File: src/rtl/memwb_if.sv
// ---------------------------------------------------------------------------
// memwb_if
//   Bundle between the MEM stage and the MEM/WB pipeline register.
//
//   MEM-side inputs (driven by the master, consumed by memwb_stage):
//     MEM_BUSYWAIT        cache busy, pipeline stalled
//     FLUSH               kill the MEM-stage instruction
//     REG_WRITE_EN_MEM    instruction in MEM writes a register
//     WB_VALUE_SEL_MEM    00 ALU, 01 load data, 10 PC+4, 11 reserved
//     MEM_READ_EN_MEM     instruction in MEM is a load
//     PC_4_MEM            PC+4 of the MEM instruction
//     ALU_RESULT          ALU result of the MEM instruction
//     READ_DATA           load data, already extended by the cache controller
//     REG_WRITE_ADDR_MEM  destination register
//
//   WB-side outputs (driven by memwb_stage):
//     REG_WRITE_EN_WB     register-file write strobe
//     REG_WRITE_ADDR_WB   register-file write address
//     Wb_Select_Mux_Out   writeback data (regfile write + forwarding)
//     MEM_READ_EN_WB      WB instruction is a load
//     WB_VALID            WB register holds a real instruction
//     INSTRET_CNT         retired-instruction count
//     STALL_CNT           cycles with MEM_BUSYWAIT high
// ---------------------------------------------------------------------------
interface memwb_if #(
    parameter int DATA_WIDTH = 32,
    parameter int CNT_WIDTH  = 32
);
    logic                  MEM_BUSYWAIT;
    logic                  FLUSH;
    logic                  REG_WRITE_EN_MEM;
    logic [1:0]            WB_VALUE_SEL_MEM;
    logic                  MEM_READ_EN_MEM;
    logic [DATA_WIDTH-1:0] PC_4_MEM;
    logic [DATA_WIDTH-1:0] ALU_RESULT;
    logic [DATA_WIDTH-1:0] READ_DATA;
    logic [4:0]            REG_WRITE_ADDR_MEM;

    logic                  REG_WRITE_EN_WB;
    logic [4:0]            REG_WRITE_ADDR_WB;
    logic [DATA_WIDTH-1:0] Wb_Select_Mux_Out;
    logic                  MEM_READ_EN_WB;
    logic                  WB_VALID;
    logic [CNT_WIDTH-1:0]  INSTRET_CNT;
    logic [CNT_WIDTH-1:0]  STALL_CNT;

    // MEM stage side: drives the instruction, observes the WB results.
    modport master (
        output MEM_BUSYWAIT, FLUSH, REG_WRITE_EN_MEM, WB_VALUE_SEL_MEM,
               MEM_READ_EN_MEM, PC_4_MEM, ALU_RESULT, READ_DATA,
               REG_WRITE_ADDR_MEM,
        input  REG_WRITE_EN_WB, REG_WRITE_ADDR_WB, Wb_Select_Mux_Out,
               MEM_READ_EN_WB, WB_VALID, INSTRET_CNT, STALL_CNT
    );

    // MEM/WB register side.
    modport slave (
        input  MEM_BUSYWAIT, FLUSH, REG_WRITE_EN_MEM, WB_VALUE_SEL_MEM,
               MEM_READ_EN_MEM, PC_4_MEM, ALU_RESULT, READ_DATA,
               REG_WRITE_ADDR_MEM,
        output REG_WRITE_EN_WB, REG_WRITE_ADDR_WB, Wb_Select_Mux_Out,
               MEM_READ_EN_WB, WB_VALID, INSTRET_CNT, STALL_CNT
    );
endinterface

File: src/rtl/memwb_stage.sv
// ---------------------------------------------------------------------------
// memwb_stage
//   MEM/WB pipeline register plus writeback stage. Captures the MEM-stage
//   instruction, holds it while the cache stalls the pipe (so the forwarding
//   unit keeps a stable source), selects the writeback value, suppresses
//   writes to x0 and counts retired instructions and stall cycles.
//
//   Ports:
//     CLK    rising-edge clock
//     RESET  asynchronous, active-high reset (clears every register)
//     bus    memwb_if.slave: MEM-stage inputs, WB-stage outputs
//
//   Latency: one cycle from MEM inputs to WB outputs.
// ---------------------------------------------------------------------------
module memwb_stage #(
    parameter int DATA_WIDTH = 32,
    parameter int CNT_WIDTH  = 32
) (
    input  logic    CLK,
    input  logic    RESET,
    memwb_if.slave  bus
);

    localparam logic [1:0] SEL_ALU  = 2'b00;
    localparam logic [1:0] SEL_LOAD = 2'b01;
    localparam logic [1:0] SEL_PC4  = 2'b10;
    localparam logic [1:0] SEL_RSVD = 2'b11;

    // Writeback value select; the reserved encoding yields zero.
    function automatic logic [DATA_WIDTH-1:0] wb_mux(
        input logic [1:0]            sel,
        input logic [DATA_WIDTH-1:0] alu,
        input logic [DATA_WIDTH-1:0] rdata,
        input logic [DATA_WIDTH-1:0] pc4
    );
        logic [DATA_WIDTH-1:0] res;
        case (sel)
            SEL_ALU:  res = alu;
            SEL_LOAD: res = rdata;
            SEL_PC4:  res = pc4;
            default:  res = '0;
        endcase
        return res;
    endfunction

    // Modulo-2^CNT_WIDTH increment; wraps rather than saturating.
    function automatic logic [CNT_WIDTH-1:0] cnt_inc(
        input logic [CNT_WIDTH-1:0] cnt
    );
        return cnt + CNT_WIDTH'(1);
    endfunction

    // ---- MEM -> WB register (p1) ----
    logic                  vld_p1;
    logic                  fresh_p1;
    logic                  wr_en_p1;
    logic [1:0]            sel_p1;
    logic                  rd_en_p1;
    logic [4:0]            addr_p1;
    logic [DATA_WIDTH-1:0] pc4_p1;
    logic [DATA_WIDTH-1:0] alu_p1;
    logic [DATA_WIDTH-1:0] rdata_p1;
    logic [CNT_WIDTH-1:0]  instret_cnt_q;
    logic [CNT_WIDTH-1:0]  stall_cnt_q;

    // Priority: stall holds everything (a flush during a stall is dropped,
    // the front end re-asserts it), then flush loads a bubble, else capture.
    // 'fresh' is only set on the capture edge so the write strobe fires once
    // per instruction even when the register is held for several cycles.
    always_ff @(posedge CLK or posedge RESET) begin
        if (RESET) begin
            vld_p1   <= 1'b0;
            fresh_p1 <= 1'b0;
            wr_en_p1 <= 1'b0;
            sel_p1   <= SEL_ALU;
            rd_en_p1 <= 1'b0;
            addr_p1  <= '0;
            pc4_p1   <= '0;
            alu_p1   <= '0;
            rdata_p1 <= '0;
        end else if (bus.MEM_BUSYWAIT) begin
            fresh_p1 <= 1'b0;
        end else if (bus.FLUSH) begin
            vld_p1   <= 1'b0;
            fresh_p1 <= 1'b0;
            wr_en_p1 <= 1'b0;
            sel_p1   <= SEL_ALU;
            rd_en_p1 <= 1'b0;
            addr_p1  <= '0;
            pc4_p1   <= '0;
            alu_p1   <= '0;
            rdata_p1 <= '0;
        end else begin
            vld_p1   <= 1'b1;
            fresh_p1 <= 1'b1;
            wr_en_p1 <= bus.REG_WRITE_EN_MEM;
            sel_p1   <= bus.WB_VALUE_SEL_MEM;
            rd_en_p1 <= bus.MEM_READ_EN_MEM;
            addr_p1  <= bus.REG_WRITE_ADDR_MEM;
            pc4_p1   <= bus.PC_4_MEM;
            alu_p1   <= bus.ALU_RESULT;
            rdata_p1 <= bus.READ_DATA;
        end
    end

    // The retire count is bumped on the capture edge so that it already
    // includes the instruction during the cycle it sits fresh in WB; every
    // capture retires exactly once, including x0 and non-writing ops.
    always_ff @(posedge CLK or posedge RESET) begin
        if (RESET) begin
            instret_cnt_q <= '0;
            stall_cnt_q   <= '0;
        end else begin
            if (bus.MEM_BUSYWAIT)
                stall_cnt_q <= cnt_inc(stall_cnt_q);
            if (!bus.MEM_BUSYWAIT && !bus.FLUSH)
                instret_cnt_q <= cnt_inc(instret_cnt_q);
        end
    end

    // ---- WB outputs (combinational from p1) ----
    logic                  wr_strobe;
    logic [DATA_WIDTH-1:0] wb_data;

    always_comb begin
        wr_strobe = vld_p1 & fresh_p1 & wr_en_p1 &
                    (addr_p1 != 5'd0) & (sel_p1 != SEL_RSVD);
        wb_data   = wb_mux(sel_p1, alu_p1, rdata_p1, pc4_p1);
    end

    assign bus.REG_WRITE_EN_WB   = wr_strobe;
    assign bus.REG_WRITE_ADDR_WB = addr_p1;
    assign bus.Wb_Select_Mux_Out = wb_data;
    assign bus.MEM_READ_EN_WB    = vld_p1 & rd_en_p1;
    assign bus.WB_VALID          = vld_p1;
    assign bus.INSTRET_CNT       = instret_cnt_q;
    assign bus.STALL_CNT         = stall_cnt_q;

endmodule

File: src/flat_wrapper.sv
// flat-port wrapper written by rule: the top's interface ports become plain ports
module memwb_stage_flat 
#(
    parameter int DATA_WIDTH = 32,
    parameter int CNT_WIDTH  = 32
)
  (CLK, RESET, bus_MEM_BUSYWAIT, bus_FLUSH, bus_REG_WRITE_EN_MEM, bus_WB_VALUE_SEL_MEM, bus_MEM_READ_EN_MEM, bus_PC_4_MEM, bus_ALU_RESULT, bus_READ_DATA, bus_REG_WRITE_ADDR_MEM, bus_REG_WRITE_EN_WB, bus_REG_WRITE_ADDR_WB, bus_Wb_Select_Mux_Out, bus_MEM_READ_EN_WB, bus_WB_VALID, bus_INSTRET_CNT, bus_STALL_CNT);
  memwb_if #(.DATA_WIDTH(DATA_WIDTH), .CNT_WIDTH(CNT_WIDTH)) bus_i ();
  input  logic CLK;
  input  logic RESET;
  input wire logic [$bits(bus_i.MEM_BUSYWAIT)-1:0] bus_MEM_BUSYWAIT;
  input wire logic [$bits(bus_i.FLUSH)-1:0] bus_FLUSH;
  input wire logic [$bits(bus_i.REG_WRITE_EN_MEM)-1:0] bus_REG_WRITE_EN_MEM;
  input wire logic [$bits(bus_i.WB_VALUE_SEL_MEM)-1:0] bus_WB_VALUE_SEL_MEM;
  input wire logic [$bits(bus_i.MEM_READ_EN_MEM)-1:0] bus_MEM_READ_EN_MEM;
  input wire logic [$bits(bus_i.PC_4_MEM)-1:0] bus_PC_4_MEM;
  input wire logic [$bits(bus_i.ALU_RESULT)-1:0] bus_ALU_RESULT;
  input wire logic [$bits(bus_i.READ_DATA)-1:0] bus_READ_DATA;
  input wire logic [$bits(bus_i.REG_WRITE_ADDR_MEM)-1:0] bus_REG_WRITE_ADDR_MEM;
  output wire logic [$bits(bus_i.REG_WRITE_EN_WB)-1:0] bus_REG_WRITE_EN_WB;
  output wire logic [$bits(bus_i.REG_WRITE_ADDR_WB)-1:0] bus_REG_WRITE_ADDR_WB;
  output wire logic [$bits(bus_i.Wb_Select_Mux_Out)-1:0] bus_Wb_Select_Mux_Out;
  output wire logic [$bits(bus_i.MEM_READ_EN_WB)-1:0] bus_MEM_READ_EN_WB;
  output wire logic [$bits(bus_i.WB_VALID)-1:0] bus_WB_VALID;
  output wire logic [$bits(bus_i.INSTRET_CNT)-1:0] bus_INSTRET_CNT;
  output wire logic [$bits(bus_i.STALL_CNT)-1:0] bus_STALL_CNT;
  assign bus_i.MEM_BUSYWAIT = bus_MEM_BUSYWAIT;
  assign bus_i.FLUSH = bus_FLUSH;
  assign bus_i.REG_WRITE_EN_MEM = bus_REG_WRITE_EN_MEM;
  assign bus_i.WB_VALUE_SEL_MEM = bus_WB_VALUE_SEL_MEM;
  assign bus_i.MEM_READ_EN_MEM = bus_MEM_READ_EN_MEM;
  assign bus_i.PC_4_MEM = bus_PC_4_MEM;
  assign bus_i.ALU_RESULT = bus_ALU_RESULT;
  assign bus_i.READ_DATA = bus_READ_DATA;
  assign bus_i.REG_WRITE_ADDR_MEM = bus_REG_WRITE_ADDR_MEM;
  assign bus_REG_WRITE_EN_WB = bus_i.REG_WRITE_EN_WB;
  assign bus_REG_WRITE_ADDR_WB = bus_i.REG_WRITE_ADDR_WB;
  assign bus_Wb_Select_Mux_Out = bus_i.Wb_Select_Mux_Out;
  assign bus_MEM_READ_EN_WB = bus_i.MEM_READ_EN_WB;
  assign bus_WB_VALID = bus_i.WB_VALID;
  assign bus_INSTRET_CNT = bus_i.INSTRET_CNT;
  assign bus_STALL_CNT = bus_i.STALL_CNT;
  memwb_stage #(.DATA_WIDTH(DATA_WIDTH), .CNT_WIDTH(CNT_WIDTH)) u_core (.CLK(CLK), .RESET(RESET), .bus(bus_i));
endmodule
File: config.mk
export PLATFORM = ihp-sg13g2
export DESIGN_NAME = memwb_stage_flat
export DESIGN_NICKNAME = d
export VERILOG_FILES = /design/src/rtl/memwb_if.sv /design/src/rtl/memwb_stage.sv /design/src/flat_wrapper.sv
export SDC_FILE = /design/constraint.sdc
export NUM_CORES = 1
export LEC_CHECK = 0
export ABC_AREA = 1
export BUFFER_PORTS_ARGS = -buffer_cell sg13g2_buf_4
export CAP_MARGIN = 25
export CORE_ASPECT_RATIO = 1.4
export CORE_MARGIN = 20
export CORE_UTILIZATION = 58
export DETAILED_ROUTE_END_ITERATION = 12
export MAX_ROUTING_LAYER = Metal4
export PLACE_DENSITY = 0.88
export SKIP_LAST_GASP = 1
export SYNTH_ARGS = -nofsm -noshare
export SYNTH_HDL_FRONTEND = slang
export SYNTH_SLANG_ARGS = --single-unit
export TNS_END_PERCENT = 20
File: constraint.sdc
create_clock -name CLK -period 8.3 [get_ports CLK]
set_input_delay 0.415 -clock CLK [delete_from_list [all_inputs] [get_ports CLK]]
set_output_delay 0.415 -clock CLK [all_outputs]
set_load 0.02 [all_outputs]
==> impl_metrics.py, run 1 <==
metrics = {
    "sta": {
        "rsz0062_at_grt": "no",
        "relSlewSlack": 0.825,
        "final_setup_violation_count": 0,
        "period_minus_slack_ps": 2090,
        "hold_violations": 0,
        "setup_tns_ps": 0,
        "max_slew.worst_pin.slew_ps": 440,
        "final-max-slew-violation-count": 0,
        "hold_slack_ps": 224,
        "final_min_period_over_clock_period": 0.251,
        "worst_clock_skew_ps": 5.93,
        "max_fanout_violation_count": 1,
        "fmaxAchievable_ghz": 0.479,
    },
    "global_route": {
        "overflow": 0,
        "largest_net_degree_at_the_start_of_global_routing": 17,
        "antenna_violations_before_repair": 0,
        "grt_use_metal2": 0.294,
        "global_route.usage.total": 0.149,
        "grt_most_used_layer": "Metal2",
        "grtUsagemetal4": 0.00242,
        "first_pass_grt_wire_length_um": 47000,
        "gr-usage-metal3": 0.151,
        "first_global_vias": 6578,
    },
    "yosys": {
        "yosys_warnings": 1,
        "synth_cells": 859,
        "postSynthAreaPerCell_um2": 16.3,
        "ys_ff_latch": 171,
        "netlist_area_um2": 14000,
        "seq_area_frac_synth": 0.599,
        "ys_types": 27,
        "synth_fp_nets": 968,
    },
    "hold_path": {
        "min_from": "bus_ALU_RESULT[31]",
        "holdPathEnd": "u_core.alu_p1[31]$_DFFE_PP0N_",
        "min_path_type": "in2reg",
        "hold_path_depth": 3,
    },
    "power": {
        "power.density_nw_per_um2": 123,
        "ir_drop_mv": 1.37,
        "leakage_uw": 0.450,
    },
    "floorplanning": {
        "floorplan.die_area_um2": 38300,
        "num_rows": 47,
        "effective_utilization_at_floorplan": 0.601,
        "horizontal_die_dimension_um": 171,
        "well_tap_count": 0,
        "standard_cell_core_area_um2": 23300,
        "die-height_um": 224,
        "boundaryPins": 213,
    },
    "cts": {
        "ctsHoldBuffers": 0,
        "cts-root-to-sink-buffers": 3,
        "clock_latency_late_sink_ps": 360,
        "post_cts_resized": 0,
        "h-tree-depth": 5,
        "clock_tree.root_cell": "buf_8",
        "cts_tree": "done",
        "clk_pin_slew_ps": 30,
        "cts-buffers-inserted": 49,
        "clock_sinks": 171,
        "cts.repair_timing.setup_buffer_count": 0,
    },
    "critical_path": {
        "worstPathMaxFanout": 8,
        "cp_data_required_time_ps": 7890,
        "crit_path_start_kind": "register",
        "worst_reg2reg_path_startpoint": "u_core.bus.INSTRET_CNT[0]$_DFFE_PP0P_",
        "crit_type": "reg2out",
        "timing.critical_path.arrival_ps": 1670,
        "worst_setup_path_end_kind": "primary output",
        "crit_top_cell": "buf_1",
        "rr_worst_depth": 10,
        "critPathMaxStageDelay_ps": 360,
        "path_cells": "nor2_1, buf_1, buf_1, nand2_1, nand3_1, buf_4",
        "rr_endpoint": "u_core.bus.INSTRET_CNT[20]$_DFFE_PP0P_",
        "worst-r2r-setup-slack_ps": 6820,
        "timing.critical_path.slowest_stage_cell": "nor2_1",
    },
    "run_status": {
        "run_status": "finished with violations",
        "failed_checks": "max-fanout violations",
    },
    "drt": {
        "routed_wire_length_per_instance_um": 26.3,
        "drt-vias-per-instance": 5.59,
        "via_count": 6536,
        "dr.pass1.iters": 4,
        "drtIter0Drc": 426,
        "final_ant_viol_nets": 0,
        "drc": 0,
        "route.final.wire_length_um": 30700,
    },
    "final_layout": {
        "design_area_um2": 18900,
        "insertedDiodeCount": 0,
        "final_core_utilization": 0.811,
        "layout.nets": 1269,
        "flow.area_growth_from_synthesis_pct": 35.0,
        "drive_above_1_share": 0.238,
    },
    "flow_run": {
        "max-cap-violations": 0,
    },
    "place": {
        "portBuffers": 212,
        "globalplace.congestion": 0.701,
        "post_dp_cell_area_um2": 17300,
        "place_hpwl_um": 23900,
    },
}
cell families (layout without fill, tap and decap cells):
kind of cell           Yosys count  in the layout  synth area share
flip-flops                     171            171             0.599
AO/OA/AOI/OAI                  119            119            0.0778
buffers and inverters          167            477            0.0712
AND/OR/NAND/NOR                352            352             0.201
XOR/XNOR                        50             50            0.0519
per-layer routing:
layer | vias to the layer above | wire [um]
Metal1 | 3414 | -
Metal2 | 2953 | 17200
Metal5 | - | 0
Metal3 | 169 | 12400
Metal4 | 0 | 1160
worst max path at each step:
| stage | start | endpoint | depth (start not counted) |
|---|---|---|---|
| after floorplan | RESET | u_core.alu_p1[0]$_DFFE_PP0N_ | 1 |
| after global placement | bus_MEM_BUSYWAIT | u_core.rdata_p1[27]$_DFFE_PP0N_ | 10 |
| after detailed placement | bus_MEM_BUSYWAIT | u_core.pc4_p1[27]$_DFFE_PP0N_ | 10 |
| after CTS | u_core.sel_p1[1]$_DFFE_PP0N_ | bus_Wb_Select_Mux_Out[23] | 6 |
| after global routing | u_core.sel_p1[0]$_DFFE_PP0N_ | bus_Wb_Select_Mux_Out[24] | 6 |
| final | u_core.sel_p1[0]$_DFFE_PP0N_ | bus_Wb_Select_Mux_Out[23] | 6 |
where the power goes:
group / internal (uW) / switching [uW]
Clock: 575 / 262
Combinational: 113 / 124
Sequential: 1200 / 37.3
worst max-delay path, delay by kind of cell, from the launching register on:
kind,cells,cell delay [ps]
and+or+nand+nor,3,530
buffers and inverters,3,570
DFF,1,200
registers in the layout (all words and copies together) (netlist names), 2 cells and up:
signal	count
u_core.bus.STALL_CNT	32
u_core.alu_p1	32
u_core.sel_p1	2
u_core.rdata_p1	32
u_core.bus.REG_WRITE_ADDR_WB	5
u_core.bus.INSTRET_CNT	32
u_core.pc4_p1	32
cells in the final DEF (no fill, tap or decap):
cell	Yosys	final
nand2_1	238	238
a21o_1	1	1
xnor2_1	35	35
xor2_1	15	15
a21oi_1	12	12
nand3b_1	4	4
nand2_2	2	2
nand2b_2	1	1
nor2_2	5	5
nand4_1	4	4
and3_1	2	2
nor3_2	3	3
nor2b_2	4	4
dfrbpq_1	171	171
nand2b_1	2	2
o21ai_1	105	105
inv_2	2	2
nor2_1	21	21
buf_16	0	16
buf_8	1	33
buf_1	31	71
nor2b_1	14	14
nor3_1	5	5
inv_1	132	143
buf_4	1	212
nor4_1	1	1
a221oi_1	1	1
nand3_1	46	46
synthesized netlist by cell type, drive strengths merged:
library cell / instances / area share
o21ai: 105 / 0.068
nand3: 46 / 0.030
a21oi: 12 / 0.0078
nand2: 240 / 0.12
nor3: 8 / 0.0067
dfrbpq: 171 / 0.60
buf: 33 / 0.019
a21o: 1 / 0.00091
inv: 134 / 0.052
xor2: 15 / 0.016
nor2b: 18 / 0.013
nor4: 1 / 0.00078
nand2b: 3 / 0.0023
nor2: 26 / 0.015
a221oi: 1 / 0.0010
nand4: 4 / 0.0031
xnor2: 35 / 0.036
and3: 2 / 0.0018
nand3b: 4 / 0.0036
per-stage QoR:
stage | setup WS [ps] | cells | power, uW
floorplan | 4770 | 859 | 1360
global placement | 6410 | 1109 | 1480
detailed placement | 6340 | 1109 | 1490
CTS | 6210 | 1169 | 2320
global route | 6060 | 1169 | 2380
finish | 6210 | 1169 | 2320
layout make-up:
type	count	area, um2
Clock buffer	49	1500
Inverter	134	733
Timing Repair Buffer	283	3590
Multi-Input combinational cell	521	4620
Fill cell	844	4390
Sequential cell	171	8380
Clock inverter	11	59.9
Power figures use the tool's default switching activity.
==> run 2: changes to the inputs <==
--- a/config.mk
+++ b/config.mk
@@ -5,15 +5,15 @@
 export SDC_FILE = /design/constraint.sdc
 export NUM_CORES = 1
 export LEC_CHECK = 0
-export ABC_AREA = 1
+export ABC_AREA = 0
 export BUFFER_PORTS_ARGS = -buffer_cell sg13g2_buf_4
 export CAP_MARGIN = 25
 export CORE_ASPECT_RATIO = 1.4
 export CORE_MARGIN = 20
-export CORE_UTILIZATION = 58
+export CORE_UTILIZATION = 53
 export DETAILED_ROUTE_END_ITERATION = 12
 export MAX_ROUTING_LAYER = Metal4
-export PLACE_DENSITY = 0.88
+export PLACE_DENSITY = 0.82
 export SKIP_LAST_GASP = 1
 export SYNTH_ARGS = -nofsm -noshare
 export SYNTH_HDL_FRONTEND = slang
==> constraint.sdc (replaced) <==
create_clock -name CLK -period 1.94 [get_ports CLK]
set_input_delay 0.097 -clock CLK [delete_from_list [all_inputs] [get_ports CLK]]
set_output_delay 0.097 -clock CLK [all_outputs]
set_load 0.02 [all_outputs]
==> run 2 against run 1 <==
Compared with the run above:
- the run still ends with max-fanout violations unresolved
- area after synthesis down 2.2%
- worst setup slack worse by 6100 ps
- cell area increased by 7.9%
- total power grew to 4.4 times the previous value
- utilization rose by 0.13 points
- sequential share of layout area is 3.2 points lower
- highest routed layer unchanged
==> impl_metrics.py, run 2 <==
metrics = {
    "drt": {
        "final_ant_viol_nets": 0,
        "route.final.wire_length_um": 38400,
        "routed_wire_length_per_instance_um": 32.9,
        "dr.pass1.iters": 4,
        "via_count": 7461,
        "drc": 0,
        "drt-vias-per-instance": 6.39,
        "drtIter0Drc": 568,
    },
    "global_route": {
        "first_global_vias": 7477,
        "first_pass_grt_wire_length_um": 57900,
        "overflow": 0,
        "antenna_violations_before_repair": 0,
        "largest_net_degree_at_the_start_of_global_routing": 17,
        "global_route.usage.total": 0.180,
    },
    "yosys": {
        "netlist_area_um2": 13700,
        "synth_common_cells": "dfrbpq_1 (171), inv_1 (112), a22oi_1 (104), xnor2_1 (51), nand2_1 (50)",
        "synth_top_flop_cell": "dfrbpq_1",
        "yosys.cell_count.top_type": "dfrbpq_1",
        "ys_types": 27,
        "ys_ff_latch": 171,
        "synth_cells": 740,
        "synth.top_cells.by_area": "dfrbpq_1 (61%), a22oi_1 (8.2%), xnor2_1 (5.4%), inv_1 (4.5%), nand2_1 (2.7%)",
        "yosys_warnings": 1,
        "proportion_of_netlist_area_held_by_the_largest_area_contributor": 0.612,
        "post-synth-top-area-cell": "dfrbpq_1",
        "postSynthAreaPerCell_um2": 18.5,
        "seq_area_frac_synth": 0.612,
        "synth_fp_nets": 849,
    },
    "sta": {
        "worst_clock_skew_ps": 4.61,
        "setup_tns_ps": 0,
        "fmaxAchievable_ghz": 0.556,
        "final_setup_violation_count": 0,
        "relSlewSlack": 0.811,
        "final_min_period_over_clock_period": 0.927,
        "hold_violations": 0,
        "max_slew.worst_pin.slew_ps": 473,
        "final-max-slew-violation-count": 0,
        "period_minus_slack_ps": 1800,
        "max_fanout_violation_count": 1,
        "rsz0062_at_grt": "no",
    },
    "floorplanning": {
        "horizontal_die_dimension_um": 176,
        "standard_cell_core_area_um2": 25100,
        "die-height_um": 230,
        "well_tap_count": 0,
        "num_rows": 49,
        "effective_utilization_at_floorplan": 0.546,
        "floorplan.die_area_um2": 40500,
        "boundaryPins": 213,
    },
    "critical_path": {
        "critPathMaxStageDelay_ps": 260,
        "crit_type": "reg2out",
        "cp_num_buf_inv": 4,
        "crit_path_start_kind": "register",
        "crit_top_cell": "buf_1",
        "worstPathMaxFanout": 8,
        "crit_family": "buffers and inverters",
        "timing.critical_path.arrival_ps": 1700,
        "timing.critical_path.slowest_stage_cell": "dfrbpq_1",
        "worst_setup_path_end_kind": "primary output",
        "path_cells": "buf_1, buf_1, buf_1, a21oi_1, o21ai_1, buf_4",
        "cp_data_required_time_ps": 1840,
    },
    "run_status": {
        "run_status": "finished with violations",
        "failed_checks": "max-fanout violations",
    },
    "cts": {
        "cts.repair_timing.setup_buffer_count": 0,
        "clock_sinks": 171,
        "h-tree-depth": 5,
        "clock_latency_late_sink_ps": 370,
        "cts-buffers-inserted": 49,
        "cts_tree": "done",
        "clk_pin_slew_ps": 30,
        "clock_tree.root_cell": "buf_8",
        "cts-root-to-sink-buffers": 3,
    },
    "final_layout": {
        "flow.area_growth_from_synthesis_pct": 48.9,
        "layout.nets": 1267,
        "filler_cell_count": 812,
        "post_layout_nonfiller_instances": 1167,
        "insertedDiodeCount": 0,
        "final_cell_mix": "buf_4 (214), dfrbpq_1 (171), inv_1 (122)",
        "drive_above_1_share": 0.234,
        "design_area_um2": 20400,
        "mostFrequentLayoutCell": "buf_4",
    },
    "flow_run": {
        "max-cap-violations": 0,
    },
    "place": {
        "dpl.cell_count": 1000,
        "post_dp_cell_area_um2": 17100,
        "globalplace.congestion": 0.696,
        "place_hpwl_um": 24200,
        "portBuffers": 212,
    },
    "power": {
        "ir_drop_mv": 8.81,
        "power.density_nw_per_um2": 497,
        "finalPower_uw": 10100,
        "leakage_uw": 0.518,
    },
    "hold_path": {
        "min_path_type": "in2reg",
    },
}
-- run 2: area by class of cell --
cell class	instances	area, um2	share of cell area
sequential	171	8380	0.411
multi-input combinational	409	4280	0.210
inverter	112	611	0.0300
clock buffer	49	1500	0.0738
clock inverter	11	59.9	0.00294
timing repair buffer	415	5540	0.272
-- run 2: through the flow --
stage	worst slack [ps]	hold WS, ps	util
4_1_cts	166	2.44	0.812
3_3_place_gp	565	272	0.680
6_report	142	22.0	0.813
3_5_place_dp	510	271	0.680
5_1_grt	49.3	16.5	0.813
2_1_floorplan	156	178	-
-- run 2: cell families after synthesis --
| family | synth area share |
|---|---|
| buffers and inverters | 0.0755 |
| XOR/XNOR | 0.0679 |
| flip-flops | 0.612 |
| AND/OR/NAND/NOR | 0.117 |
| AO/OA/AOI/OAI | 0.128 |
-- run 2: worst min-delay path, stage by stage --
cell and delay [ps]:
buf_4 70, buf_2 110, xor2_1 70
-- run 2: final timing paths --
check                                                       start                                     end  slack, ps  cells past startpoint
hold / removal                                   bus_MEM_BUSYWAIT     u_core.bus.STALL_CNT[0]$_DFFE_PP0P_         20                      3
min in group asynchronous                                   RESET         u_core.rdata_p1[10]$_DFFE_PP0N_        420                      3
hold reg to reg            u_core.bus.INSTRET_CNT[31]$_DFFE_PP0P_  u_core.bus.INSTRET_CNT[31]$_DFFE_PP0P_        280                      1
setup reg to reg            u_core.bus.INSTRET_CNT[1]$_DFFE_PP0P_  u_core.bus.INSTRET_CNT[25]$_DFFE_PP0P_        490                      5
max in group asynchronous                                   RESET            u_core.alu_p1[5]$_DFFE_PP0N_        830                      6
setup / recovery                     u_core.sel_p1[1]$_DFFE_PP0N_                bus_Wb_Select_Mux_Out[6]        140                      6
-- run 2: what timing repair did --
item | CTS | global route
gates resized for setup | 0 | 1
setup endpoints to repair | 0 | 1
hold buffers | 106 | 1
endpoints found under the hold margin | 105 | 1
-- run 2: metal layers --
metal,global-route usage,vias to the layer above,routed length [um]
Metal5,-,-,0
Metal2,0.357,3539,20200
Metal4,0.0239,0,3670
Metal3,0.163,415,14600
Metal1,-,3507,-
-- run 2: power by group --
| part | internal (uW) | switching, uW |
|---|---|---|
| Sequential | 5130 | 182 |
| Clock | 2460 | 1220 |
| Combinational | 587 | 547 |
| Total | 8180 | 1950 |
==> run 3: changes to the inputs <==
--- a/config.mk
+++ b/config.mk
@@ -8,12 +8,13 @@
 export ABC_AREA = 0
 export BUFFER_PORTS_ARGS = -buffer_cell sg13g2_buf_4
 export CAP_MARGIN = 25
-export CORE_ASPECT_RATIO = 1.4
+export CELL_PAD_IN_SITES_DETAIL_PLACEMENT = 1
+export CELL_PAD_IN_SITES_GLOBAL_PLACEMENT = 1
 export CORE_MARGIN = 20
-export CORE_UTILIZATION = 53
+export CORE_UTILIZATION = 42
 export DETAILED_ROUTE_END_ITERATION = 12
 export MAX_ROUTING_LAYER = Metal4
-export PLACE_DENSITY = 0.82
+export PLACE_DENSITY_LB_ADDON = 0.1
 export SKIP_LAST_GASP = 1
 export SYNTH_ARGS = -nofsm -noshare
 export SYNTH_HDL_FRONTEND = slang
==> run 3 against run 2 <==
Compared with the run above:
- the run still ends with max-fanout violations unresolved
- cell area decreased by 0.28%
- non-clock buffer count decreased by 6
- clock-buffer cell count unchanged
- sequential share of layout area increased by 0.11 points
- total power decreased by 0.84%
- first-iteration DRC count decreased by 36%
- worst setup slack improved by 48 ps
- routed wire length decreased by 2.3%
- critical path type unchanged
- largest power group unchanged
==> impl_metrics.py, run 3 (synthesis gave the netlist of run 2 again) <==
metrics = {
    "run_status": {
        "run_status": "finished with violations",
        "failed_checks": "max-fanout violations",
    },
    "drt": {
        "drtIter0Drc": 364,
        "drt-vias-per-instance": 5.89,
        "dr.pass1.iters": 4,
        "drc": 0,
        "final_ant_viol_nets": 0,
        "routed_wire_length_per_instance_um": 32.3,
        "via_count": 6844,
        "route.final.wire_length_um": 37500,
    },
    "floorplanning": {
        "num_rows": 47,
        "standard_cell_core_area_um2": 32000,
        "well_tap_count": 0,
        "horizontal_die_dimension_um": 221,
        "boundaryPins": 213,
        "effective_utilization_at_floorplan": 0.428,
        "die-height_um": 221,
        "floorplan.die_area_um2": 48600,
    },
    "final_layout": {
        "post_layout_nonfiller_instances": 1161,
        "design_area_um2": 20300,
        "drive_above_1_share": 0.233,
        "flow.area_growth_from_synthesis_pct": 48.5,
        "final_cell_mix": "buf_4 (213), dfrbpq_1 (171), inv_1 (122)",
        "insertedDiodeCount": 0,
        "mostFrequentLayoutCell": "buf_4",
        "layout.nets": 1261,
    },
    "critical_path": {
        "crit_path_start_kind": "register",
        "critPathMaxStageDelay_ps": 320,
        "worst_setup_path_end_kind": "primary output",
        "worst-r2r-setup-slack_ps": 450,
        "worstPathMaxFanout": 8,
        "rr_worst_depth": 5,
        "timing.critical_path.arrival_ps": 1650,
        "timing.critical_path.slowest_stage_cell": "nor2b_1",
        "rr_endpoint": "u_core.bus.STALL_CNT[22]$_DFFE_PP0P_",
        "crit_type": "reg2out",
        "cp_num_buf_inv": 3,
        "crit_family": "buffers and inverters",
        "path_cells": "nor2b_1, buf_2, buf_1, nand2_1, o21ai_1, buf_4",
        "cp_data_required_time_ps": 1840,
        "worst_reg2reg_path_startpoint": "u_core.bus.STALL_CNT[0]$_DFFE_PP0P_",
    },
    "cts": {
        "cts-buffers-inserted": 49,
        "clock_sinks": 171,
        "cts_tree": "done",
        "cts.repair_timing.setup_buffer_count": 0,
        "clk_pin_slew_ps": 30,
        "ctsHoldBuffers": 107,
        "post_cts_resized": 0,
        "cts-root-to-sink-buffers": 3,
        "clock_latency_late_sink_ps": 370,
        "h-tree-depth": 5,
        "clock_tree.root_cell": "buf_8",
    },
    "sta": {
        "worst_clock_skew_ps": 5.05,
        "final_setup_violation_count": 0,
        "period_minus_slack_ps": 1750,
        "setup_tns_ps": 0,
        "final.setup.worst_slack_ps": 191,
        "relSlewSlack": 0.825,
        "rsz0062_at_grt": "no",
        "final-max-slew-violation-count": 0,
        "max_slew.worst_pin.slew_ps": 439,
        "hold_violations": 0,
        "fmaxAchievable_ghz": 0.572,
        "final_min_period_over_clock_period": 0.902,
        "max_fanout_violation_count": 1,
    },
    "place": {
        "dp_worst_setup_slack_ps": 423,
        "place_hpwl_um": 26800,
        "globalplace.congestion": 0.717,
        "dpl.cell_count": 994,
        "portBuffers": 212,
        "post_dp_cell_area_um2": 17000,
    },
    "global_route": {
        "global_route.usage.total": 0.144,
        "antenna_violations_before_repair": 0,
        "overflow": 0,
        "largest_net_degree_at_the_start_of_global_routing": 17,
        "first_global_vias": 7528,
        "first_pass_grt_wire_length_um": 57200,
    },
    "power": {
        "power.density_nw_per_um2": 494,
        "leakage_uw": 0.808,
        "ir_drop_mv": 9.63,
    },
    "hold_path": {
        "min_path_type": "in2async",
    },
    "flow_run": {
        "max-cap-violations": 0,
    },
}
run 3: cell types whose count changed in the layout (fill, tap and decap cells not counted):
cell,change
buf_2,-1
buf_4,-1
buf_1,-4
nor2b_1,+1
nor2b_2,-1
run 3: worst register-to-register path, stage delays in order, from the launching register on:
cell and delay [ps]:
dfrbpq_1 240, nand4_1 300, nor3_2 270, buf_1 240, nand4_1 200, xnor2_1 130
run 3: layout make-up:
class	count	area [um2]
clock buffers	49	1500
flip-flops and latches	171	8380
clock inverters	11	59.9
multi-input cells	409	4270
fillers	1890	11700
repair buffers	409	5490
inverters	112	611
run 3: through the flow:
stage | util | total power [uW] | hold slack (ps)
after floorplan | - | 5770 | 178
after global routing | 0.635 | 10400 | 169
final | 0.635 | 10000 | 169
after global placement | 0.532 | 6270 | 272
after detailed placement | 0.532 | 6320 | 278
after CTS | 0.635 | 10100 | 154
run 3: power breakdown:
part,switching [uW],internal [uW]
Combinational,545,584
Clock,1150,2460
Sequential,176,5130
run 3: how the worst max path moves through the flow:
stage,start,endpoint,slack (ps),cells after the start
floorplan,RESET,u_core.alu_p1[0]$_DFFE_PP0N_,160,1
global placement,bus_MEM_BUSYWAIT,u_core.alu_p1[18]$_DFFE_PP0N_,540,8
detailed placement,bus_MEM_BUSYWAIT,u_core.pc4_p1[17]$_DFFE_PP0N_,420,8
CTS,u_core.sel_p1[1]$_DFFE_PP0N_,bus_Wb_Select_Mux_Out[18],170,6
global route,u_core.sel_p1[1]$_DFFE_PP0N_,bus_Wb_Select_Mux_Out[1],40,6
finish,u_core.sel_p1[1]$_DFFE_PP0N_,bus_Wb_Select_Mux_Out[14],190,6
run 3: layer usage:
layer   global-route usage  vias to the layer above  wire length, um
Metal1                   -                     3503                -
Metal2               0.280                     3258            21400
Metal3               0.147                       83            15400
Metal4             0.00329                        0              745
Metal5                   -                        -                0
